### src/rtl/div_pkg.sv
// ---------------------------------------------------------------------------
// div_pkg : shared state encoding and magnitude helper for the divider
// Revision: 1.0
// ---------------------------------------------------------------------------
`default_nettype none

package div_pkg;

  localparam int MAX_W = 64;

  typedef enum logic [1:0] {
    IDLE = 2'd0,
    CALC = 2'd1,
    FIX  = 2'd2,
    DONE = 2'd3
  } state_e;

  // Magnitude of the low w bits of v; upper bits of the result are zero.
  function automatic logic [MAX_W-1:0] twos_mag(input logic [MAX_W-1:0] v,
                                                 input int unsigned    w,
                                                 input logic           is_signed);
    logic [MAX_W-1:0] mask;
    mask = {MAX_W{1'b1}} >> (MAX_W - w);
    if (is_signed && v[w-1])
      twos_mag = (~v + 1'b1) & mask;
    else
      twos_mag = v & mask;
  endfunction

endpackage

`default_nettype wire

### src/rtl/divider_if.sv
// ---------------------------------------------------------------------------
// divider_if : start/ready/done request and result bundle of the divider
// Revision: 1.0
// ---------------------------------------------------------------------------
`default_nettype none

interface divider_if #(
  parameter int WIDTH = 4
);
  logic             start;
  logic             d_signed;
  logic [WIDTH-1:0] src_a;
  logic [WIDTH-1:0] src_b;
  logic             ready;
  logic             done;
  logic             div_zero;
  logic [WIDTH-1:0] quotient;
  logic [WIDTH-1:0] remainder;

  modport master (
    output start, d_signed, src_a, src_b,
    input  ready, done, div_zero, quotient, remainder
  );

  modport slave (
    input  start, d_signed, src_a, src_b,
    output ready, done, div_zero, quotient, remainder
  );
endinterface

`default_nettype wire

### src/rtl/div_controller.sv
// ---------------------------------------------------------------------------
// div_controller : divider sequencing FSM and iteration counter
// Revision: 1.0
// ---------------------------------------------------------------------------
`default_nettype none

module div_controller
  import div_pkg::*;
#(
  parameter int WIDTH = 4
) (
  input  wire  clk,
  input  wire  reset,
  input  wire  start,
  input  wire  b_zero,
  output logic load,
  output logic step,
  output logic fix,
  output logic load_zero,
  output logic ready,
  output logic done
);

  localparam int CW = $clog2(WIDTH + 1);

  state_e          state_q, state_d;
  logic [CW-1:0]   cnt_q, cnt_d;
  logic            cnt_last;

  assign cnt_last = (cnt_q == CW'(WIDTH - 1));

  always_comb begin
    state_d   = state_q;
    cnt_d     = cnt_q;
    load      = 1'b0;
    step      = 1'b0;
    fix       = 1'b0;
    load_zero = 1'b0;
    ready     = (state_q == IDLE) || (state_q == DONE);
    done      = (state_q == DONE);
    case (state_q)
      IDLE, DONE: begin
        if (start) begin
          if (b_zero) begin
            load_zero = 1'b1;
            state_d   = DONE;
          end else begin
            load    = 1'b1;
            cnt_d   = '0;
            state_d = CALC;
          end
        end
      end
      CALC: begin
        step  = 1'b1;
        cnt_d = cnt_q + 1'b1;
        if (cnt_last)
          state_d = FIX;
      end
      FIX: begin
        fix     = 1'b1;
        state_d = DONE;
      end
      default: state_d = IDLE;
    endcase
  end

  always_ff @(posedge clk) begin
    if (reset) begin
      state_q <= IDLE;
      cnt_q   <= '0;
    end else begin
      state_q <= state_d;
      cnt_q   <= cnt_d;
    end
  end

endmodule

`default_nettype wire

### src/rtl/divider.sv
// ---------------------------------------------------------------------------
// divider : sequential restoring divider, signed/unsigned, one bit per clock
// Revision: 1.0
// ---------------------------------------------------------------------------
`default_nettype none

module divider
  import div_pkg::*;
#(
  parameter int WIDTH = 4
) (
  input  wire       clk,
  input  wire       reset,
  divider_if.slave  bus
);

  logic load, step, fix, load_zero;
  logic b_zero;

  logic [WIDTH-1:0] a_q, a_d;          // dividend shifts out, quotient shifts in
  logic [WIDTH-1:0] b_q, b_d;
  logic [WIDTH:0]   rem_q, rem_d;
  logic             neg_q_q, neg_q_d;
  logic             neg_r_q, neg_r_d;
  logic [WIDTH-1:0] quotient_q, quotient_d;
  logic [WIDTH-1:0] remainder_q, remainder_d;
  logic             div_zero_q, div_zero_d;

  logic [MAX_W-1:0] mag_a, mag_b;
  logic [WIDTH:0]   shifted, diff;
  logic             unused_bits;

  assign b_zero = (bus.src_b == '0);
  assign mag_a  = twos_mag({{(MAX_W-WIDTH){1'b0}}, bus.src_a}, WIDTH, bus.d_signed);
  assign mag_b  = twos_mag({{(MAX_W-WIDTH){1'b0}}, bus.src_b}, WIDTH, bus.d_signed);
  assign unused_bits = ^{mag_a[MAX_W-1:WIDTH], mag_b[MAX_W-1:WIDTH], rem_q[WIDTH]};

  assign shifted = {rem_q[WIDTH-1:0], a_q[WIDTH-1]};
  assign diff    = shifted - {1'b0, b_q};

  div_controller #(.WIDTH(WIDTH)) u_ctrl (
    .clk       (clk),
    .reset     (reset),
    .start     (bus.start),
    .b_zero    (b_zero),
    .load      (load),
    .step      (step),
    .fix       (fix),
    .load_zero (load_zero),
    .ready     (bus.ready),
    .done      (bus.done)
  );

  always_comb begin
    a_d         = a_q;
    b_d         = b_q;
    rem_d       = rem_q;
    neg_q_d     = neg_q_q;
    neg_r_d     = neg_r_q;
    quotient_d  = quotient_q;
    remainder_d = remainder_q;
    div_zero_d  = div_zero_q;
    if (load) begin
      a_d     = mag_a[WIDTH-1:0];
      b_d     = mag_b[WIDTH-1:0];
      rem_d   = '0;
      neg_q_d = bus.d_signed & (bus.src_a[WIDTH-1] ^ bus.src_b[WIDTH-1]);
      neg_r_d = bus.d_signed & bus.src_a[WIDTH-1];
    end else if (load_zero) begin
      quotient_d  = '1;
      remainder_d = bus.src_a;
      div_zero_d  = 1'b1;
    end else if (step) begin
      if (shifted >= {1'b0, b_q}) begin
        rem_d = diff;
        a_d   = {a_q[WIDTH-2:0], 1'b1};
      end else begin
        rem_d = shifted;
        a_d   = {a_q[WIDTH-2:0], 1'b0};
      end
    end else if (fix) begin
      quotient_d  = neg_q_q ? (~a_q + 1'b1) : a_q;
      remainder_d = neg_r_q ? (~rem_q[WIDTH-1:0] + 1'b1) : rem_q[WIDTH-1:0];
      div_zero_d  = 1'b0;
    end
  end

  always_ff @(posedge clk) begin
    if (reset) begin
      a_q         <= '0;
      b_q         <= '0;
      rem_q       <= '0;
      neg_q_q     <= 1'b0;
      neg_r_q     <= 1'b0;
      quotient_q  <= '0;
      remainder_q <= '0;
      div_zero_q  <= 1'b0;
    end else begin
      a_q         <= a_d;
      b_q         <= b_d;
      rem_q       <= rem_d;
      neg_q_q     <= neg_q_d;
      neg_r_q     <= neg_r_d;
      quotient_q  <= quotient_d;
      remainder_q <= remainder_d;
      div_zero_q  <= div_zero_d;
    end
  end

  assign bus.quotient  = quotient_q;
  assign bus.remainder = remainder_q;
  assign bus.div_zero  = div_zero_q;

endmodule

`default_nettype wire

### src/flat_wrapper.sv
// flat-port wrapper written by rule: the top's interface ports become plain ports
module divider_flat import div_pkg::*;
#(
  parameter int WIDTH = 4
)
  (clk, reset, bus_start, bus_d_signed, bus_src_a, bus_src_b, bus_ready, bus_done, bus_div_zero, bus_quotient, bus_remainder);
  divider_if #(.WIDTH(WIDTH)) bus_i ();
  input  wire clk;
  input  wire reset;
  input wire logic [$bits(bus_i.start)-1:0] bus_start;
  input wire logic [$bits(bus_i.d_signed)-1:0] bus_d_signed;
  input wire logic [$bits(bus_i.src_a)-1:0] bus_src_a;
  input wire logic [$bits(bus_i.src_b)-1:0] bus_src_b;
  output wire logic [$bits(bus_i.ready)-1:0] bus_ready;
  output wire logic [$bits(bus_i.done)-1:0] bus_done;
  output wire logic [$bits(bus_i.div_zero)-1:0] bus_div_zero;
  output wire logic [$bits(bus_i.quotient)-1:0] bus_quotient;
  output wire logic [$bits(bus_i.remainder)-1:0] bus_remainder;
  assign bus_i.start = bus_start;
  assign bus_i.d_signed = bus_d_signed;
  assign bus_i.src_a = bus_src_a;
  assign bus_i.src_b = bus_src_b;
  assign bus_ready = bus_i.ready;
  assign bus_done = bus_i.done;
  assign bus_div_zero = bus_i.div_zero;
  assign bus_quotient = bus_i.quotient;
  assign bus_remainder = bus_i.remainder;
  divider #(.WIDTH(WIDTH)) u_core (.clk(clk), .reset(reset), .bus(bus_i));
endmodule
### config.mk
export PLATFORM = asap7
export DESIGN_NAME = divider_flat
export DESIGN_NICKNAME = d
export VERILOG_FILES = /design/src/rtl/div_pkg.sv /design/src/rtl/divider_if.sv /design/src/rtl/div_controller.sv /design/src/rtl/divider.sv /design/src/flat_wrapper.sv
export SDC_FILE = /design/constraint.sdc
export NUM_CORES = 1
export LEC_CHECK = 0
export BUFFER_PORTS_ARGS = -buffer_cell BUFx4_ASAP7_75t_R
export CAP_MARGIN = 10
export CORE_MARGIN = 0.5
export CORE_UTILIZATION = 35
export CORNER = BC
export DETAILED_ROUTE_END_ITERATION = 16
export PLACE_DENSITY = 0.54
export REMOVE_ABC_BUFFERS = 1
export SYNTH_ARGS = -nofsm -noshare
export SYNTH_HDL_FRONTEND = slang
export SYNTH_SLANG_ARGS = --single-unit
### constraint.sdc
# times in ps, capacitances in fF
create_clock -name clk -period 280 [get_ports clk]
set_input_delay 14 -clock clk [delete_from_list [all_inputs] [get_ports clk]]
set_output_delay 14 -clock clk [all_outputs]
set_load 1 [all_outputs]
# Word-level counts from Yosys, hierarchy flattened
# Cells that the tools add are included.
[word_totals] reg_bits=28 input_bits=12 output_inout_bits=11
[classes] n_addsub=6 magnitude_cmp=1 n_eq_ne=9 n_mux=33 bitwise=9 reduce_logical=15
[op_table] cell="2-to-1 mux 4 bit" count=14
[op_table] cell="adder 4 x 1 -> 4 bit (second input constant)" count=4
[op_table] cell="NOT 4 bit" count=4
[op_table] cell="2-to-1 mux 1 bit" count=12
[op_table] cell="!= test 2 bit (second input constant)" count=4
[op_table] cell="2-to-1 mux 2 bit" count=3
[op_table] cell="2-to-1 mux 3 bit" count=2
[op_table] cell="one-hot mux 2 bit (3 select lines)" count=1
[op_table] cell="one-hot mux 3 bit (2 select lines)" count=1
[op_table] cell="AND reduction 2 bit" count=3
[op_table] cell="AND reduction 3 bit" count=2
[op_table] cell="nonzero test 2 bit" count=3
[op_table] cell="greater-or-equal comparator 5 x 4 -> 1 bit" count=1
[op_table] cell="== test 2 bit (second input constant)" count=2
[op_table] cell="zero test 4 bit" count=1
[op_table] cell="OR reduction 2 bit" count=2
[op_table] cell="subtractor 4 bit" count=1
[op_table] cell="adder 3 x 1 -> 3 bit (second input constant)" count=1
[op_table] cell="== test 3 x 2 -> 1 bit (second input constant)" count=1
[op_table] cell="bitwise AND 1 bit" count=2
[op_table] cell="== test 2 x 1 -> 1 bit (second input constant)" count=1
[op_table] cell="logical AND 1 bit" count=2
[op_table] cell="zero test 2 bit" count=1
[op_table] cell="!= test 2 x 1 -> 1 bit (second input constant)" count=1
[op_table] cell="other kinds (3)" count=4

# Logic depth before layout (Yosys ltp)
# Gate-level depths: netlist of run 1.
[logic_depth] ltp_word=6 mapped_depth=8 depth_no_buf=7

# By module
# A second synthesis of run 1 with hierarchy kept.
[hier_totals] hier_cells=216 area_unflattened_um2=26.798
[by_module_without_submodules] module="divider" n_inst=1 cells_per_inst=178 area_each_um2=22.191 seq_area_each_um2=6.707
[by_module_without_submodules] module="div_controller" n_inst=1 cells_per_inst=38 area_each_um2=4.607 seq_area_each_um2=1.458

# Worst setup path after synthesis of run 1
# OpenSTA, ideal clock, no wires.
[synth_path] path_type="register to register" startpoint="reg u_core.rem_q[0]" endpoint="reg u_core.rem_q[2]" setup_ps=10.1 arrival_time_ps=177.9 slack_ps=92.0 stages_incl_launch_ff=7 path_buffers=1 period_less_slack_ps=188.0 cell_sequence="DFFHQNx1 INVx3 OA22x2 OA211x2 BUFx4f OR4x1 OA211x2"
[synth_between] elab_chain_cells=2
[synth_rtl] item="from (decl)" line="divider.sv:22" text="logic [WIDTH:0] rem_q, rem_d;"
[synth_rtl] item="from (signal assigned)" line="divider.sv:101" text="rem_q <= rem_d;"
[synth_rtl] item="subtractor 4 bit / greater-or-equal comparator 5 x 4 -> 1 bit (equally long branches)" line="divider.sv:39, divider.sv:74"
[synth_rtl] item="2-to-1 mux 4 bit *" line="divider.sv:74" text="if (shifted >= {1'b0, b_q}) begin"
# Every way passes the cells marked *; elsewhere a longest branch is shown, timed or not.
# A chain may end at the register's enable or synchronous reset.

# Worst setup path in the final report of run 1
[layout_path] startpoint="reg u_core.u_ctrl.state_q[0]" endpoint="reg u_core.remainder_q[3] (netlist: u_core.bus.remainder[3])"
[layout_between] elab_chain_cells=5
[layout_rtl] item="from (decl)" line="div_controller.sv:26" text="state_e state_q, state_d;"
[layout_rtl] item="from (signal assigned)" line="div_controller.sv:73" text="state_q <= state_d;"
[layout_rtl] item="== test 2 bit / zero test 2 bit (equally long branches)" line="div_controller.sv:41" text="case (state_q)"
[layout_rtl] item="OR reduction 2 bit" line="div_controller.sv:41"
[layout_rtl] item="2-to-1 mux 1 bit" line="div_controller.sv:41"
[layout_rtl] item="!= test 2 bit (no line) (tied with other cells)"
[layout_rtl] item="AND reduction 3 bit (no line)"
[layout_rtl] item="to (signal assigned)" line="divider.sv:105" text="remainder_q <= remainder_d;"
[layout_rtl] item="to (decl)" line="divider.sv:26" text="logic [WIDTH-1:0] remainder_q, remainder_d;"
# Parallel ways exist; a longest one is shown, timed or not.

==> results of run 1 <==
cell usage in the layout (no fill, tap or decap):
cell	instances
NOR2x1	16
OR2x2	3
OR4x2	1
INVx3	1
AO221x1	5
NAND2x1	16
AO21x1	12
BUFx4	22
DFFHQNx1	28
NOR3x1	1
FAx1	1
AO22x1	1
AND3x2	1
AND4x1	2
OA211x2	12
OA22x2	4
OAI21x1	4
AND3x1	14
XOR2x2	2
OR4x1	1
INVx1	25
AO31x2	2
XNOR2x2	10
AO32x1	2
BUFx2	4
OR2x6	1
AO33x2	1
AOI211x1	2
AND2x2	7
INVx2	2
OR5x1	1
XOR2x1	1
BUFx4f	1
OA21x2	13
AOI21x1	7
OR3x1	7
synthesized netlist by cell type:
| master | n | share of area |
|---|---|---|
| DFFHQNx1 | 28 | 0.30 |
| INVx1 | 25 | 0.040 |
| NAND2x1 | 16 | 0.051 |
| NOR2x1 | 16 | 0.051 |
| AND3x1 | 14 | 0.045 |
| OA21x2 | 13 | 0.049 |
| AO21x1 | 12 | 0.039 |
| OA211x2 | 12 | 0.051 |
| XNOR2x2 | 10 | 0.059 |
| AND2x2 | 7 | 0.023 |
| AOI21x1 | 7 | 0.030 |
| OR3x1 | 7 | 0.023 |
| BUFx2 | 6 | 0.016 |
| AO221x1 | 5 | 0.027 |
| BUFx6f | 4 | 0.021 |
| OA22x2 | 4 | 0.021 |
| OAI21x1 | 4 | 0.017 |
| OR2x2 | 3 | 0.0097 |
| AND4x1 | 2 | 0.0075 |
| AO31x2 | 2 | 0.017 |
| AO32x1 | 2 | 0.0086 |
| AOI211x1 | 2 | 0.013 |
| BUFx4f | 2 | 0.0086 |
| INVx2 | 2 | 0.0043 |
| XOR2x2 | 2 | 0.012 |
| AND3x2 | 1 | 0.0038 |
| AO22x1 | 1 | 0.0048 |
| AO33x2 | 1 | 0.0054 |
| FAx1 | 1 | 0.0075 |
| INVx3 | 1 | 0.0027 |
| NOR3x1 | 1 | 0.0059 |
| OR2x6 | 1 | 0.0064 |
| OR4x1 | 1 | 0.0038 |
| OR4x2 | 1 | 0.0043 |
| OR5x1 | 1 | 0.0043 |
| XOR2x1 | 1 | 0.0064 |
critical path, delay by kind of cell (launching register included):
family / cells / cell delay (ps)
AOI/OAI and AO/OA: 2 / 59
xor gates and xnor gates: 1 / 28
buffers and inverters: 1 / 6
DFF: 1 / 65
and+or+nand+nor: 1 / 43
per-layer routing:
| layer | track usage | up-vias | wire length [um] |
|---|---|---|---|
| M1 | - | 777 | - |
| M5 | 0.01615 | 0 | 7 |
| M6 | 0 | 0 | 0 |
| M3 | 0.1294 | 50 | 239 |
| M7 | 0 | - | 0 |
| M4 | 0.01302 | 6 | 22 |
| M2 | 0.1691 | 1057 | 235 |
path summary, 6_finish.rpt:
check	start	to	slack, ps	cells after the start
worst max register to register	u_core.u_ctrl.state_q[0]	u_core.bus.remainder[3]	73	5
worst min-delay path	bus_src_a[3]	u_core.bus.remainder[3]	2	2
worst max-delay path	u_core.u_ctrl.state_q[0]	u_core.bus.remainder[3]	73	5
worst min register to register	u_core.bus.quotient[3]	u_core.bus.quotient[3]	49	2
state kept, by name (all words and copies together), names as in the netlist:
| signal | flops |
|---|---|
| u_core.u_ctrl.cnt_q | 3 |
| u_core.b_q | 4 |
| u_core.neg_r_q | 1 |
| u_core.bus.quotient | 4 |
| u_core.a_q | 4 |
| u_core.u_ctrl.state_q | 2 |
| u_core.bus.remainder | 4 |
| u_core.bus.div_zero | 1 |
| u_core.rem_q | 4 |
| u_core.neg_q_q | 1 |
logic make-up (layout without fill, tap and decap cells):
family          Yosys count  in the layout  synth area share
xor+xnor                 13             13           0.07721
fa+ha+maj                 1              1          0.007507
buf+inv                  40             55           0.09330
compound gates           65             65            0.2831
flops                    28             28            0.3003
simple gates             71             71            0.2386
layout make-up:
type / count / area [um^2]
repair buffers: 23 / 2.318
inverters: 28 / 1.283
fillers: 388 / 45.13
multi-input cells: 150 / 16.49
clock buffers: 4 / 0.3353
well taps: 64 / 1.866
flip-flops and latches: 28 / 8.165
report_power, final:
group	switching (uW)	internal (uW)	total, uW
Clock	48.2	23.4	71.5
Combinational	81.6	87.3	169
Sequential	23.3	174	197
through the flow:
| step | setup slack, ps | utilization | hold slack, ps | area (um^2) |
|---|---|---|---|---|
| 3_3_place_gp | 74.61 | 0.3976 | 38.21 | 30.05 |
| 4_1_cts | 72.21 | 0.4030 | 2.384 | 30.46 |
| 6_report | 72.52 | 0.4030 | 2.466 | 30.46 |
| 3_5_place_dp | 71.23 | 0.3976 | 37.85 | 30.05 |
| 5_1_grt | 64.03 | 0.4030 | 1.474 | 30.46 |
| 2_1_floorplan | 82.40 | - | 8.734 | 25.94 |
==> run metrics, run 1 <==
run status=finished, final reports clean; Post-Syn Area per Cell=0.1247 um^2; total core area=75.58 um^2; number of nets in the layout=between 200 and 250; instance count of the mapped netlist=~220; number of DRC markers in iteration 0=56; input/output buffers=22; Setup crit end kind=register; clock tree root driver cell=BUFx2; Arr. time, crit path=between 200 and 250 ps; Die Ht=9.814 um; Slew @ Worst Pin=a little under 90 ps; sum of overflow across all layers after global routing=0; post-route minimum period=about 210 ps; first drt pass iteration count=2; Max Clk Rate=between 4000 and 5000 MHz; Tot GR Track Use=0.06758; signed area change from the synthesized netlist to the final layout=12.01%; FF+latch count, synth=28; delay contributed by the slowest stage of the critical path=between 60 and 70 ps; wire length of the first global-routing pass=approximately 830 um; post_cts resized=0; average via count per standard cell=around 6.4; worst hold path type=input port to register; RSZ-0062 raised after global routing=false; die span in x=about 10 um; setup violators final=0; critical-path maximum fanout=9; Post-CTS Hold Fix Bufs=1; share of synthesized area occupied by flip-flops and latches=0.3003; Antenna Nets Post-Route=0; number of maximum-capacitance violations=0; Max VDD drop=approximately 2400 uV; average routed wire per standard cell=1.700 um; skew final=around 3.4 ps; count of pins over their slew limit=0; buffers inserted during post-CTS setup optimization=0; max-slew headroom at the worst pin=0.7254; Max Buffers Root-to-Sink=2; cell-by-cell trace of the critical path=XOR2x1 -> OR3x1 -> OA211x2 -> INVx1 -> OA211x2; number of unique standard cell types used by synthesis=36; total chip power=about 440 uW; required time of the worst setup path=between 300 and 400 ps; area of the die=a little under 100 um^2; H-tree Lvls=1; worst skew pair latency=roughly 39 ps; routed via count=~1900; count of antenna diodes in the layout=0; clock net sink count=28; number of buffers added by the clock tree synthesis step=3; Final Cycle Share=0.7410; vias in the first global route=approximately 1800; DR DRC count=0; final non-filler cell total=297; std cell rows=32; largest net degree at the start of global routing=18; P per Cell Area=around 14000 mW/mm^2; Syn Std Cell Area=between 20 and 30 um^2; synth warn=1; master of the slowest instance on the critical path=DFFHQNx1; starting density of the core=0.3598; proportion of layout cells with a drive suffix above 1=0.3734; final setup TNS=0 ps; last weighted congestion value of the routability-driven placer=around 0.52; Worst Path Class, Setup=register to register; number of top-level pins=23; sort of element at the start of the critical path=register; P_leak=between 0.015 and 0.02 uW; HPWL after detailed placement=387.6 um; count of final hold-check violations=0; number of placed instances, taps included=roughly 290; TritonCTS clock tree=done; CTS clk-pin slew, worst paths=approximately 37 ps; wire length after detailed routing=just over 500 um; Worst path most repeated cell=OA211x2
(Power assumes the default switching activity.)
==> inputs of run 2 (changes only) <==
- clock period: 280 -> 210 ps (I/O delays scaled with it)
==> run metrics, run 2 (same netlist as run 1, synthesis figures left out) <==
most frequent standard cell in the layout excluding fill and tap cells=DFFHQNx1; first drt pass iteration count=3; setup violators final=0; Arr. time, crit path=between 200 and 250 ps; commonest cells after routing, fill and taps aside=DFFHQNx1, INVx1, BUFx4; critical-path maximum fanout=10; run status=finished, final reports clean; total chip power=slightly below 600 uW; largest net degree at the start of global routing=16; number of top-level pins=23; Sw Ratio=0.3458; post-route minimum period=around 190 ps; buffers inserted during post-CTS setup optimization=0; area of the die=96.31 um^2; final setup TNS=0 ps; count of antenna diodes in the layout=0; CTS clk-pin slew, worst paths=36 ps; total net switching power=between 200 and 250 uW; final worst-path setup slack=between 20 and 25 ps; HPWL after detailed placement=407 um; clock net sink count=28; required time of the worst setup path=between 200 and 250 ps; sort of element at the start of the critical path=register; wire length after detailed routing=approximately 520 um; P_leak=around 0.020 uW; worst skew pair latency=roughly 38 ps; wire length of the first global-routing pass=around 860 um; Worst Path Class, Setup=register to register; Max Clk Rate=about 5300 MHz; routed via count=about 1900; max-slew headroom at the worst pin=0.7710; clock tree root driver cell=BUFx2; signed area change from the synthesized netlist to the final layout=14.48%; std cell rows=32; input/output buffers=22; die span in x=around 9.8 um; number of placed instances, taps included=slightly below 300; Slew @ Worst Pin=between 70 and 80 ps; number of nets in the layout=255; DP Worst Slack=about 23 ps; Max VDD drop=~3300 uV; Antenna Nets Post-Route=0; Setup crit end kind=register; WHS=about 1.6 ps; H-tree Lvls=1; sum of overflow across all layers after global routing=0; TritonCTS clock tree=done; number of maximum-capacitance violations=0; register share of total power=0.438; number of DRC markers in iteration 0=60; skew final=roughly 3.5 ps; total core area=~76 um^2; proportion of layout cells with a drive suffix above 1=0.3942; vias in the first global route=approximately 1800; share of total power in combinational logic=0.403; Die Ht=9.814 um; average routed wire per standard cell=approximately 1.7 um; starting density of the core=0.3598; RSZ-0062 raised after global routing=false; count of pins over their slew limit=0; P per Cell Area=18870 mW/mm^2; Max Buffers Root-to-Sink=2; final non-filler cell total=slightly above 300; R2R Setup Slk=between 20 and 25 ps; DR DRC count=0; number of buffers added by the clock tree synthesis step=3; Tot GR Track Use=0.06907; last weighted congestion value of the routability-driven placer=between 0.5 and 0.6; worst hold path type=input port to register; count of final hold-check violations=0; Final Cycle Share=0.8945; share of power burned in the clock network=0.159; average via count per standard cell=6.275; Cell Int Power=between 300 and 400 uW
==> run 2: changes by cell type in the layout (fill, tap and decap cells not counted), sizes merged <==
cell / change
BUF: +8
==> run 2: repair_timing <==
item	4_1_cts	5_1_grt
hold buffers	2	1
hold endpoints to repair	11	1
gates resized for setup	0	0
==> run 2: cell type report <==
cell class	count	area, um^2
Clock buffer	4	0.3353
Multi-Input combinational cell	150	16.49
Tap cell	64	1.866
Sequential cell	28	8.165
Fill cell	415	44.45
Inverter	28	1.283
Timing Repair Buffer	31	2.989
==> run 2: power groups by stage <==
stage | Clock, uW | Sequential (uW) | Combinational (uW)
2_1_floorplan | 0 | 267 | 183
3_3_place_gp | 0 | 265 | 236
3_5_place_dp | 0 | 265 | 236
4_1_cts | 95.6 | 257 | 237
5_1_grt | 101 | 260 | 248
6_report | 93.5 | 257 | 237
==> run 2: worst max-delay path, stage by stage (launching register included) <==
cell,delay (ps)
DFFHQNx1,54
XOR2x1,26
INVx2,9
AND3x2,35
OR2x6,25
AOI21x1,6
OA211x2,29
==> run 2: worst paths after layout <==
path                                  from                      to  cells past startpoint
setup / recovery  u_core.u_ctrl.state_q[1]         u_core.rem_q[2]                      6
hold / removal                       reset  u_core.bus.quotient[0]                      3
setup reg to reg  u_core.u_ctrl.state_q[1]         u_core.rem_q[2]                      6
hold reg to reg     u_core.bus.quotient[0]  u_core.bus.quotient[0]                      2
==> run 2: metal layers <==
metal / part of all wire / vias to the layer above / wire [um] / track usage
M1: - / 792 / - / -
M2: 0.45 / 1061 / 235 / 0.1695
M6: 0 / 0 / 0 / 0
M7: 0 / - / 0 / 0
M5: 0.014 / 0 / 7 / 0.01353
M4: 0.046 / 6 / 24 / 0.01218
M3: 0.48 / 55 / 250 / 0.1380
==> run 2: stage by stage <==
step,util,instance area (um^2)
after detailed placement,0.4045,30.57
after floorplan,-,25.94
after global placement,0.4045,30.57
final,0.4118,31.13
after global routing,0.4118,31.13
after CTS,0.4109,31.06
==> inputs of run 3 (changes only) <==
- CORE_ASPECT_RATIO: default -> 0.5
==> run metrics, run 3 (same netlist as run 1, synthesis figures left out) <==
Setup crit end kind=register; last weighted congestion value of the routability-driven placer=approximately 0.53; Slew @ Worst Pin=around 76 ps; commonest cells after routing, fill and taps aside=DFFHQNx1, INVx1, BUFx4; Die Ht=between 7 and 8 um; number of nets in the layout=~260; first drt pass iteration count=4; Worst Path Class, Setup=register to register; share of total power in combinational logic=0.395; max-slew headroom at the worst pin=0.7614; master of the slowest instance on the critical path=DFFHQNx1; critical-path maximum fanout=7; kind of cell adding the most delay to the critical path=compound AO/OA/AOI/OAI gates; number of top-level pins=23; most frequent standard cell in the layout excluding fill and tap cells=DFFHQNx1; WP buf/inv=1; buffers inserted during post-CTS setup optimization=0; Max VDD drop=about 5800 uV; P per Cell Area=about 20000 mW/mm^2; count of antenna diodes in the layout=0; final setup TNS=0 ps; signed area change from the synthesized netlist to the final layout=13.73%; TritonCTS clock tree=done; delay contributed by the slowest stage of the critical path=54 ps; Finished Cell Area=approximately 31 um^2; P_leak=0.02030 uW; number of buffers added by the clock tree synthesis step=3; vias in the first global route=approximately 1800; CTS clk-pin slew, worst paths=22 ps; DR DRC count=0; count of fill cells added during filler insertion=374; total core area=approximately 74 um^2; largest net degree at the start of global routing=16; number of DRC markers in iteration 0=21; count of pins over their slew limit=0; routed via count=~2000; total net switching power=209.3 uW; cell-by-cell trace of the critical path=INVx1 -> OA22x2 -> OA211x2 -> OR4x1 -> OA211x2; Worst path most repeated cell=OA211x2; run status=finished, final reports clean; skew final=about 1.7 ps; average routed wire per standard cell=1.913 um; share of power burned in the clock network=0.185; RSZ-0062 raised after global routing=false; Tot GR Track Use=0.07540; HPWL after detailed placement=413.8 um; std cell rows=22; average via count per standard cell=slightly below 7; number of placed instances, taps included=around 280; sum of overflow across all layers after global routing=0; proportion of layout cells with a drive suffix above 1=0.4041; Post-CTS Hold Fix Bufs=7; post_cts resized=0; starting density of the core=0.3686; number of maximum-capacitance violations=0; Cell Int Power=400.2 uW; Sw Ratio=0.3433; worst skew pair latency=42 ps; Arr. time, crit path=~220 ps; area of the die=slightly below 100 um^2; worst hold path type=input port to register; Final Cycle Share=0.8519; wire length of the first global-routing pass=896 um; H-tree Lvls=1; die span in x=approximately 13 um; sort of element at the start of the critical path=register; clock net sink count=28; wire length after detailed routing=around 550 um; clock tree root driver cell=BUFx4; setup violators final=0; count of final hold-check violations=0; post-route minimum period=about 180 ps; Area after DPL=about 30 um^2; Max Clk Rate=5590 MHz; input/output buffers=22; register share of total power=0.420; Antenna Nets Post-Route=0; Max Buffers Root-to-Sink=2; final non-filler cell total=289; required time of the worst setup path=around 250 ps
==> run 3: cell count changes in the layout (fill, tap and decap cells not counted) <==
cell   before  now
BUFx2       6    7
BUFx4      22   25
==> run 3: path summary, 6_finish.rpt <==
kind | start | to | slack [ps] | cells past startpoint
min reg2reg | u_core.bus.quotient[3] | u_core.bus.quotient[3] | 48 | 2
max reg2reg | u_core.a_q[3] | u_core.rem_q[2] | 31 | 5
max | u_core.a_q[3] | u_core.rem_q[2] | 31 | 5
min | bus_src_a[0] | u_core.a_q[0] | 3 | 4
==> run 3: stage by stage <==
stage	setup slack (ps)	total power (uW)	util	hold WS [ps]
3_5_place_dp	26.79	502.0	0.4065	34.72
4_1_cts	32.41	612.4	0.4192	2.556
3_3_place_gp	28.75	501.7	0.4065	34.53
2_1_floorplan	12.40	450.1	-	5.234
5_1_grt	26.70	627.7	0.4192	3.484
6_report	31.09	609.5	0.4192	3.121
==> run 3: per-layer routing <==
layer	up-vias	routed length, um	GRT usage
M7	-	0	0
M6	0	0	0
M5	0	14	0.01474
M4	23	37	0.02586
M3	89	239	0.1369
M2	1093	262	0.1886
M1	801	-	-
==> run 3: final cells by class <==
cell class | count | area, um^2 | share of cell area
timing repair buffer | 35 | 3.281 | 0.1061
clock buffer | 4 | 0.4228 | 0.01367
sequential | 28 | 8.165 | 0.2640
inverter | 28 | 1.283 | 0.04149
multi-input combinational | 150 | 16.49 | 0.5332
tap | 44 | 1.283 | 0.04149
==> run 3: worst register-to-register path: cells and delay by family, from the launching register on <==
family,cells,stage delay [ps]
AO/OA/AOI/OAI,3,85
buffers and inverters,1,13
flip-flops,1,54
AND/OR/NAND/NOR,1,29
==> run 3: power by group through the flow <==
| stage | registers (uW) | clock network (uW) | logic, uW |
|---|---|---|---|
| 3_3_place_gp | 264 | 0 | 238 |
| 4_1_cts | 256 | 115 | 242 |
| 3_5_place_dp | 264 | 0 | 238 |
| 2_1_floorplan | 267 | 0 | 183 |
| 5_1_grt | 258 | 119 | 251 |
| 6_report | 256 | 113 | 241 |
